--- config.mk ---
export PLATFORM = ihp-sg13g2
export DESIGN_NAME = reg_cmd_sequencer
export DESIGN_NICKNAME = d
export VERILOG_FILES = /design/src/rtl/reg_cmd_sequencer_pkg.sv /design/src/rtl/reg_cmd_sequencer.sv
export SDC_FILE = /design/constraint.sdc
export NUM_CORES = 1
export LEC_CHECK = 0
export BUFFER_PORTS_ARGS = -buffer_cell sg13g2_buf_2
export CELL_PAD_IN_SITES_DETAIL_PLACEMENT = 0
export CELL_PAD_IN_SITES_GLOBAL_PLACEMENT = 1
export CORE_ASPECT_RATIO = 0.5
export CORE_MARGIN = 18
export CORE_UTILIZATION = 45
export CTS_CLUSTER_DIAMETER = 60
export CTS_CLUSTER_SIZE = 8
export DETAILED_ROUTE_END_ITERATION = 16
export PLACE_DENSITY_LB_ADDON = 0.1
export REMOVE_ABC_BUFFERS = 1
export SYNTH_ARGS = -nofsm -noshare
export SYNTH_HDL_FRONTEND = slang
export SYNTH_SLANG_ARGS = --single-unit
--- constraint.sdc ---
create_clock -name Clock -period 1.47 [get_ports Clock]
set_input_delay 0.0735 -clock Clock [delete_from_list [all_inputs] [get_ports Clock]]
set_output_delay 0.0735 -clock Clock [all_outputs]
set_load 0.05 [all_outputs]
--- src/rtl/reg_cmd_sequencer_pkg.sv ---
// Shared encodings for the register command sequencer: target FunSel codes,
// command opcodes and sequencer states.
`timescale 1ns/1ps
package reg_cmd_sequencer_pkg;

  typedef enum logic [2:0] {
    FS_DEC          = 3'b000,
    FS_INC          = 3'b001,
    FS_LOAD         = 3'b010,
    FS_CLR          = 3'b011,
    FS_LOADLO_CLRHI = 3'b100,
    FS_LOADLO       = 3'b101,
    FS_LOADHI       = 3'b110,
    FS_SEXT         = 3'b111
  } funsel_t;

  typedef enum logic [2:0] {
    OP_NOP        = 3'b000,
    OP_LOAD16     = 3'b001,
    OP_LOAD_BYTES = 3'b010,
    OP_CLEAR      = 3'b011,
    OP_INC_N      = 3'b100,
    OP_DEC_N      = 3'b101,
    OP_SEXT_LOAD  = 3'b110,
    OP_RSVD       = 3'b111
  } cmd_op_t;

  typedef enum logic [2:0] {
    ST_IDLE,
    ST_ISSUE,
    ST_ISSUE_HI,
    ST_REPEAT,
    ST_DONE
  } state_t;

  // Repeat ops differ only in the FunSel they hold for every strobe.
  function automatic funsel_t repeat_funsel(input cmd_op_t op);
    return (op == OP_INC_N) ? FS_INC : FS_DEC;
  endfunction

endpackage

--- src/rtl/reg_cmd_sequencer.sv ---
// Expands one register command per handshake into E/FunSel/I strobes for a
// function-select register; all outputs registered, Done pulses once per command.
`timescale 1ns/1ps
module reg_cmd_sequencer
  import reg_cmd_sequencer_pkg::*;
#(
  parameter int WIDTH = 16,
  parameter int CNT_W = 8
) (
  input  logic             Clock,
  input  logic             Reset,
  input  logic             CmdValid,
  output logic             CmdReady,
  input  logic [2:0]       CmdOp,
  input  logic [WIDTH-1:0] CmdData,
  output logic             E,
  output logic [2:0]       FunSel,
  output logic [WIDTH-1:0] I,
  output logic             Busy,
  output logic             Done
);

  state_t           state;
  cmd_op_t          op_q;
  logic [7:0]       data_hi;
  logic [CNT_W-1:0] cnt;
  logic [CNT_W-1:0] rep_n;

  assign rep_n = CmdData[CNT_W-1:0];

  always_ff @(posedge Clock) begin
    if (Reset) begin
      state    <= ST_IDLE;
      op_q     <= OP_NOP;
      data_hi  <= '0;
      cnt      <= '0;
      CmdReady <= 1'b1;
      E        <= 1'b0;
      FunSel   <= FS_DEC;
      I        <= '0;
      Busy     <= 1'b0;
      Done     <= 1'b0;
    end else begin
      case (state)
        ST_IDLE: begin
          if (CmdValid && CmdReady) begin
            op_q     <= cmd_op_t'(CmdOp);
            data_hi  <= CmdData[15:8];
            CmdReady <= 1'b0;
            Busy     <= 1'b1;
            // First strobe is presented straight from the accept edge.
            case (cmd_op_t'(CmdOp))
              OP_LOAD16: begin
                state  <= ST_ISSUE;
                E      <= 1'b1;
                FunSel <= FS_LOAD;
                I      <= CmdData;
              end
              OP_LOAD_BYTES: begin
                state  <= ST_ISSUE;
                E      <= 1'b1;
                FunSel <= FS_LOADLO_CLRHI;
                I      <= {{(WIDTH-8){1'b0}}, CmdData[7:0]};
              end
              OP_CLEAR: begin
                state  <= ST_ISSUE;
                E      <= 1'b1;
                FunSel <= FS_CLR;
                I      <= '0;
              end
              OP_SEXT_LOAD: begin
                state  <= ST_ISSUE;
                E      <= 1'b1;
                FunSel <= FS_SEXT;
                I      <= {{(WIDTH-8){1'b0}}, CmdData[7:0]};
              end
              OP_INC_N, OP_DEC_N: begin
                if (rep_n == '0) begin
                  state <= ST_DONE;
                  Done  <= 1'b1;
                end else begin
                  state  <= ST_REPEAT;
                  E      <= 1'b1;
                  FunSel <= repeat_funsel(cmd_op_t'(CmdOp));
                  I      <= '0;
                  cnt    <= rep_n - CNT_W'(1);
                end
              end
              default: begin
                state <= ST_DONE;
                Done  <= 1'b1;
              end
            endcase
          end
        end

        ST_ISSUE: begin
          if (op_q == OP_LOAD_BYTES) begin
            state  <= ST_ISSUE_HI;
            E      <= 1'b1;
            FunSel <= FS_LOADHI;
            I      <= {{(WIDTH-8){1'b0}}, data_hi};
          end else begin
            state  <= ST_DONE;
            E      <= 1'b0;
            FunSel <= FS_DEC;
            I      <= '0;
            Done   <= 1'b1;
          end
        end

        ST_ISSUE_HI: begin
          state  <= ST_DONE;
          E      <= 1'b0;
          FunSel <= FS_DEC;
          I      <= '0;
          Done   <= 1'b1;
        end

        ST_REPEAT: begin
          // cnt holds the strobes still owed after the one currently on the pins.
          if (cnt == '0) begin
            state  <= ST_DONE;
            E      <= 1'b0;
            FunSel <= FS_DEC;
            I      <= '0;
            Done   <= 1'b1;
          end else begin
            cnt <= cnt - CNT_W'(1);
          end
        end

        ST_DONE: begin
          state    <= ST_IDLE;
          Done     <= 1'b0;
          Busy     <= 1'b0;
          CmdReady <= 1'b1;
        end

        default: begin
          state    <= ST_IDLE;
          E        <= 1'b0;
          FunSel   <= FS_DEC;
          I        <= '0;
          Done     <= 1'b0;
          Busy     <= 1'b0;
          CmdReady <= 1'b1;
        end
      endcase
    end
  end

endmodule

==> results of run 1 <==
tightest hold or removal path, delay by kind of cell:
family,cells,cell delay (ps)
AO/OA/AOI/OAI,1,40
AND/OR/NAND/NOR,1,40
buffers and inverters,1,60
kinds of logic (layout without fill, tap and decap cells):
| kind of cell | count (synthesis) | count (layout) |
|---|---|---|
| simple gates | 160 | 160 |
| xor+xnor | 2 | 2 |
| compound gates | 66 | 66 |
| buf+inv | 27 | 100 |
| mux | 1 | 1 |
| other cells | 1 | 45 |
| flops | 45 | 45 |
cells in the final DEF, fill, tap and decap left out, drive strengths merged:
cell,count
buf,91
dfrbpq,45
tiehi,45
nand2,41
a21oi,31
nor2,25
nand3,22
o21ai,21
nand2b,20
nor3,15
a21o,11
inv,9
and3,9
nor4,8
nor2b,5
or2,3
or3,3
and2,3
nand3b,2
a221oi,2
and4,2
a22oi,1
or4,1
xnor2,1
nand4,1
mux2,1
xor2,1
final cells by class:
| type | count | area (um^2) | area share, % |
|---|---|---|---|
| repair buffers | 82 | 715 | 12.6 |
| multi-input cells | 229 | 2170 | 38.2 |
| flip-flops and latches | 45 | 2200 | 38.9 |
| clock inverters | 3 | 16.3 | 0.288 |
| tie cells | 45 | 327 | 5.76 |
| clock buffers | 9 | 212 | 3.74 |
| inverters | 6 | 32.7 | 0.576 |
power by group through the flow:
stage	combinational (W)	sequential (W)	clock (W)
final	0.00101	0.00200	0.000776
after global routing	0.00110	0.00202	0.000848
after CTS	0.000985	0.00200	0.000799
after detailed placement	0.000979	0.00201	0
after global placement	0.000972	0.00201	0
after floorplan	0.000460	0.00218	0
through the flow:
step           util [%]  total power [W]  worst slack (ps)  cell area [um^2]
6_report           58.1          0.00378               145              5670
2_1_floorplan         -          0.00264              -754              4710
3_5_place_dp       55.2          0.00299              93.6              5390
5_1_grt            58.1          0.00397              25.5              5670
3_3_place_gp       55.2          0.00298               105              5390
4_1_cts            57.6          0.00378              75.2              5620
what timing repair did:
item / CTS / global route
setup buffers: 0 / 3
endpoints found under the setup margin: 0 / 18
hold buffers: 0 / 0
gates resized for setup: 0 / 5
flip-flops by register name (all words and copies together) (netlist names):
signal,flops
Busy,1
CmdReady,1
Done,1
E,1
FunSel,3
I,16
cnt,8
data_hi,8
op_q,3
state,3
per-layer routing:
metal / track usage [%] / wire, um / up-vias
Metal3: 11.6 / 4430 / 20
Metal5: 0 / 0 / -
Metal4: 0 / 122 / 0
Metal1: - / - / 1267
Metal2: 15.8 / 4740 / 1050
path summary, 6_finish.rpt:
path,from,endpoint
max reg2reg,cnt[2]$_SDFFE_PP0P_,FunSel[2]$_SDFFE_PP0P_
min,CmdData[11],I[11]$_SDFFE_PP0P_
min reg2reg,data_hi[7]$_SDFFE_PP0P_,data_hi[7]$_SDFFE_PP0P_
max,cnt[2]$_SDFFE_PP0P_,FunSel[2]$_SDFFE_PP0P_
==> impl_metrics.ini, run 1 <==
[yosys]
synth-simple-area-share_pct = 30.9
synth_area_leaders = dfrbpq_1 47%, nand2_1 6.4%, a21oi_1 6.0%, nand3_1 4.3%, o21ai_1 4.1%
yosysMostFrequentCell = dfrbpq_1
ys.warnings.count = 1
ys.flop_type = dfrbpq_1
synth_top_area_share_pct = 47.1
synth_top_cell_by_area = dfrbpq_1
synth_mux_area_share_pct = 0.388
yosysSeqAreaShare_pct = 47.1
synth-compound-area-share_pct = 14.0
syn_area_um2 = 4680
syn_inst = 302
synth_comb_area_leader = simple AND/OR/NAND/NOR gates
yosys_register_bits = 45
synth_xor_xnor_area_share_pct = 0.620
synthTopCellsByCount = 45 x dfrbpq_1, 41 x nand2_1, 31 x a21oi_1
synth.distinct_cells = 34
syn_area_per_cell_um2 = 15.5

[outcome]
outcome = complete, no violations

[layout]
area_growth_syn_to_layout_pct = 21.2
antenna_cells = 0
final_nets = 440
fin_cells = 419
n_fill_cell = 555
drive_gt1_share_pct = 15.8

[pwr]
power.leakage_nw = 279
internal_power_w = 0.00276
switching_share_pct = 27.1
power_density_nw_per_um2 = 666
pwr-share-seq_pct = 52.8
ir_drop_mv = 6.60
comb_power_share_pct = 26.6
switchingPower_w = 0.00102
p_clk_share_pct = 20.5

[global_routing]
grt_max_degree = 9
grt_overflow = 0
grt_use_total_pct = 6.73
grt_pass1_wl_mm = 15.2
grt_pass1_vias = 2440
antenna_found_initial = 0

[worst_hold_path]
hp-class = in2reg
hold_depth = 3

[floorplan]
fp.dieW_um = 180
die_area_um2 = 19500
start_util_pct = 47.9
rows = 18
core_um2 = 9770
io_pins = 45
die_height_um = 108
nWellTaps = 0

[timing]
fin_crit_ps = 1330
slew_headroom_pct = 85.8
rsz0062_at_grt = no
whs_ps = 73.7
drv_fanout = 0
drv_slew = 0
finalClockSkew_ps = 5.03
tightestPinTransition_ps = 356
final.setup.tns_ps = 0
period_share_pct = 90.1
fmax_ghz = 0.755
setup_viol = 0
hold_violations = 0

[critical_path]
path_class = reg2reg
crit_family = buffers and inverters
start_kind = register
cpPeakStageDelay_ps = 190
reg2regPathDepth = 8
rrSetupSlack_ps = 140
cp_max_fo = 8
end_kind = register
crit_top_cell = buf_1
crit_chain = nor4_2 > buf_1 > a21oi_1 > a221oi_1 > buf_8 > buf_1 > nor2_1 > nor3_1
cpMaxStageDelayCell = dfrbpq_1
critPathBufInv = 3
critical_path_required_ps = 1510
worstPathArrival_ps = 1360
cp.depth = 8

[placed_design]
dpl.cell_count = 404
hpwl_mm = 7.36
gp_congestion = 0.485
io_buffers = 44

[cts]
numCtsBuffers = 9
clkLatencyLatePin_ps = 180
cts-root-buf = buf_8
cts_sinks = 45
cts_tree = built
cts_buffer_depth = 2
cts-htree-levels = 3
clk_pin_slew_ps = 30

[drt]
dr_total_vias = 2337
ant_nets = 0
first_pass_iters = 4
drc = 0
drt-wirelength-per-cell_um = 22.2
routed_wl_mm = 9.29
vias_per_cell = 5.58
first_iter_violations = 101

[flow_run]
drv_cap = 0
Note: power is estimated with default switching activity, not from simulation.
==> run 2: changes to the inputs <==
CORE_UTILIZATION = 46   (was 45)
CTS_BUF_LIST = sg13g2_buf_8   (was unset)
==> run 2 against run 1 <==
Die area shrank 1.6%. Clock skew hardly changed. Combinational power down 7%. Clock power barely moved. Utilization decreased by 0.37 points. Sequential share of layout area up 0.64 points. Total power decreased by 1.5%. Setup slack lost 51 ps.
==> impl_metrics.ini, run 2 (same netlist as run 1, synthesis figures left out) <==
[cts]
clk_pin_slew_ps = 30
numCtsBuffers = 9
cts_tree = built
cts-htree-levels = 3
cts_buffer_depth = 2
cts_sinks = 45
cts-root-buf = buf_8
clkLatencyLatePin_ps = 180
post-cts-setup-buffers = 0

[pwr]
ir_drop_mv = 7.46
pwr-share-seq_pct = 54.0
internal_power_w = 0.00271
power.leakage_nw = 273
finalPower_w = 0.00372
switchingPower_w = 0.00101
p_clk_share_pct = 20.9
power_density_nw_per_um2 = 667
switching_share_pct = 27.2
comb_power_share_pct = 25.2

[floorplan]
start_util_pct = 48.4
fp.dieW_um = 179
io_pins = 45
rows = 18
nWellTaps = 0
die_area_um2 = 19200
die_height_um = 107
core_um2 = 9670

[critical_path]
cpPeakStageDelay_ps = 230
end_kind = register
worstPathArrival_ps = 1410
critical_path_required_ps = 1500
start_kind = register
path_class = reg2reg
crit_chain = or2_1 > or3_1 > a22oi_1 > buf_1 > nand3_1 > a21oi_1
cp_max_fo = 8
rrSetupSlack_ps = 90
cpMaxStageDelayCell = or3_1

[drt]
ant_nets = 0
first_iter_violations = 110
drt-wirelength-per-cell_um = 22.6
routed_wl_mm = 9.30
dr_total_vias = 2259
first_pass_iters = 4
drc = 0
vias_per_cell = 5.50

[timing]
final.setup.tns_ps = 0
period_share_pct = 93.6
fin_crit_ps = 1380
slew_headroom_pct = 86.1
hold_violations = 0
tightestPinTransition_ps = 348
finalClockSkew_ps = 4.99
drv_slew = 0
rsz0062_at_grt = no
fmax_ghz = 0.727
setup_viol = 0
drv_fanout = 0

[layout]
drive_gt1_share_pct = 15.3
mostFrequentLayoutCells = 47 x buf_2, 45 x dfrbpq_1, 45 x tiehi, 41 x nand2_1, 31 x a21oi_1
n_fill_cell = 570
regArea_um2 = 2200
largest-register = I
final_common_cell = buf_2
multi_input_area_um2 = 2170
final_nets = 432
area_growth_syn_to_layout_pct = 19.3
largest_reg_flops = 16
top_regs = I: 16 flops, cnt: 8 flops, data_hi: 8 flops
final_area_um2 = 5580
antenna_cells = 0

[global_routing]
grt_max_degree = 9
grt_overflow = 0
antenna_found_initial = 0
grt_use_total_pct = 6.87
grt_pass1_vias = 2405
grt_pass1_wl_mm = 14.7

[placed_design]
io_buffers = 44
placed_area_um2 = 5330
gp_congestion = 0.474
hpwl_mm = 7.38

[worst_hold_path]
hp-class = in2reg

[flow_run]
drv_cap = 0

[outcome]
outcome = complete, no violations
## run 2: changes by cell type in the layout (fill, tap and decap cells not counted)
cell,change
buf_8,-2
buf_1,-5
buf_2,-1
## run 2: power groups by stage
stage	clock (W)	combinational (W)	sequential, W
global placement	0	0.000923	0.00202
floorplan	0	0.000460	0.00218
CTS	0.000803	0.000938	0.00201
global route	0.000854	0.00103	0.00203
finish	0.000777	0.000938	0.00201
detailed placement	0	0.000934	0.00202
## run 2: stage by stage
step                      setup WS [ps]  utilization, %  hold slack (ps)  cells
after floorplan                    -754               -              126    325
after global placement              113            55.1              248    399
after detailed placement            102            55.1              251    399
after CTS                          87.3            57.5             59.5    411
after global routing               6.62            57.7             60.4    411
final                              93.9            57.7             72.1    411
## run 2: layout make-up
cell class	count	area share (%)
Sequential cell	45	39.5
Clock inverter	3	0.293
Multi-Input combinational cell	229	38.8
Clock buffer	9	3.80
Inverter	6	0.585
Timing Repair Buffer	74	11.2
Tie cell	45	5.85
## run 2: per-layer routing
metal	global-route usage [%]	vias up	routed length (um)
Metal1	-	1252	-
Metal2	16.1	983	4790
Metal3	11.9	24	4440
Metal4	0	0	74
Metal5	0	-	0
## run 2: what timing repair did
item                                   in CTS  in global routing
hold buffers                                0                  0
setup endpoints to repair                   0                  5
resized for setup                           0                  2
endpoints found under the hold margin       0                  0
## run 2: critical path: cells and delay by family, from the launching register on
family / cells / cell delay [ps]
AO/OA/AOI/OAI: 2 / 290
buffers and inverters: 1 / 210
flip-flops: 1 / 220
AND/OR/NAND/NOR: 3 / 510
## run 2: worst paths after layout
kind,endpoint,start,cells after the start
worst max register to register,cnt[5]$_SDFFE_PP0P_,state[1]$_SDFFE_PP0P_,6
worst min register to register,data_hi[7]$_SDFFE_PP0P_,data_hi[7]$_SDFFE_PP0P_,2
worst max-delay path,cnt[5]$_SDFFE_PP0P_,state[1]$_SDFFE_PP0P_,6
worst min-delay path,I[12]$_SDFFE_PP0P_,CmdData[12],3
==> run 3: changes to the inputs <==
CORE_UTILIZATION = 49   (was 46)
clock period = 1.6 ns   (was 1.47 ns; I/O delays follow)
==> run 3 against run 2 <==
Sequential power is 8% lower. Die area is 4.5% lower. Wire length is 1.9% lower. Total power is 7.8% lower. Largest cell class unchanged. Highest routed layer unchanged.
==> impl_metrics.ini, run 3 (same netlist as run 1, synthesis figures left out) <==
[timing]
fmax_ghz = 0.706
fin_crit_ps = 1420
setup_viol = 0
drv_slew = 0
finalClockSkew_ps = 6.01
tightestPinTransition_ps = 381
rsz0062_at_grt = no
hold_violations = 0
drv_fanout = 0
period_share_pct = 88.5
slew_headroom_pct = 84.8

[floorplan]
core_um2 = 9370
nWellTaps = 0
fp.dieW_um = 174
start_util_pct = 49.9
die_area_um2 = 18300
io_pins = 45
die_height_um = 105
rows = 18

[critical_path]
critical_path_required_ps = 1650
crit_chain = nor4_1 > a21oi_1 > a221oi_1 > buf_8 > buf_1 > buf_1 > o21ai_1
worstPathArrival_ps = 1470
cp_max_fo = 8
cpMaxStageDelayCell = nor4_1
crit_family = compound AO/OA/AOI/OAI gates
path_class = reg2reg
cpPeakStageDelay_ps = 240
crit_top_cell = buf_1
start_kind = register
end_kind = register
critPathBufInv = 3

[layout]
area_growth_syn_to_layout_pct = 19.3
mostFrequentLayoutCells = 46 x buf_2, 45 x dfrbpq_1, 45 x tiehi, 41 x nand2_1, 31 x a21oi_1
drive_gt1_share_pct = 15.1
largest_reg_flops = 16
top_regs = I: 16 flops, cnt: 8 flops, data_hi: 8 flops
antenna_cells = 0
final_common_cell = buf_2
final_nets = 432
largest-register = I
postLayoutCoreUtil_pct = 59.6
fin_cells = 411

[global_routing]
antenna_found_initial = 0
grt_overflow = 0
grt_use_total_pct = 7.05
grt_pass1_wl_mm = 14.7
grt_pass1_vias = 2399
grt_max_degree = 9

[drt]
routed_wl_mm = 9.12
drt-wirelength-per-cell_um = 22.2
first_pass_iters = 4
vias_per_cell = 5.55
ant_nets = 0
drc = 0
first_iter_violations = 126
dr_total_vias = 2281

[flow_run]
drv_cap = 0

[cts]
numCtsBuffers = 9
cts_buffer_depth = 2
clk_pin_slew_ps = 30
cts-root-buf = buf_8
clkLatencyLatePin_ps = 180
post-cts-setup-buffers = 0
cts_tree = built
cts_sinks = 45
cts-htree-levels = 3

[pwr]
ir_drop_mv = 11.6
power.leakage_nw = 261
power_density_nw_per_um2 = 615

[placed_design]
gp_congestion = 0.488
dpl.cell_count = 399
hpwl_mm = 7.26
io_buffers = 44

[worst_hold_path]
hp-class = in2reg

[outcome]
outcome = complete, no violations
[run 3: changes by cell type in the layout (fill, tap and decap cells not counted)]
cell,previous run,this run
nor4_1,5,6
buf_8,9,10
buf_2,47,46
nor4_2,3,2
[run 3: area by class of cell]
type / count / area [um^2]
timing repair buffer: 74 / 637
fill: 521 / 3790
multi-input combinational: 229 / 2160
clock inverter: 3 / 16.3
inverter: 6 / 32.7
sequential: 45 / 2200
tie: 45 / 327
clock buffer: 9 / 212
[run 3: timing repair]
item / in CTS / in global routing
hold buffers: 0 / 0
setup endpoints to repair: 0 / 3
resized for setup: 0 / 1
[run 3: final timing paths]
check | startpoint | end | slack (ps) | cells past startpoint
worst max-delay path | cnt[1]$_SDFFE_PP0P_ | I[10]$_SDFFE_PP0P_ | 180 | 7
worst min-delay path | CmdData[14] | I[14]$_SDFFE_PP0P_ | 80 | 3
worst max register to register | cnt[1]$_SDFFE_PP0P_ | I[10]$_SDFFE_PP0P_ | 180 | 7
worst min register to register | data_hi[4]$_SDFFE_PP0P_ | data_hi[4]$_SDFFE_PP0P_ | 290 | 2
[run 3: worst min-delay path, stage by stage]
cell and delay (ps):
buf_2 60, nand3_1 40, o21ai_1 40
[run 3: per-layer routing]
layer   track usage, %  wire [um]
Metal4               0         95
Metal3            11.7       4400
Metal2            17.3       4630
Metal5               0          0
[run 3: stage by stage]
step,instance area (um^2),power (W),TNS [ps],hold WS [ps],worst slack (ps)
final,5580,0.00343,0,79.5,184
after global routing,5580,0.00360,0,73.8,20.3
after CTS,5570,0.00345,0,66.4,150
after detailed placement,5350,0.00273,0,254,174
after global placement,5350,0.00271,0,254,222
after floorplan,4710,0.00243,-11840,133,-624
[run 3: report_power, final]
| group | internal (W) | switching (W) |
|---|---|---|
| clock network | 0.000419 | 0.000291 |
| registers | 0.00177 | 0.0000687 |
| logic | 0.000313 | 0.000571 |
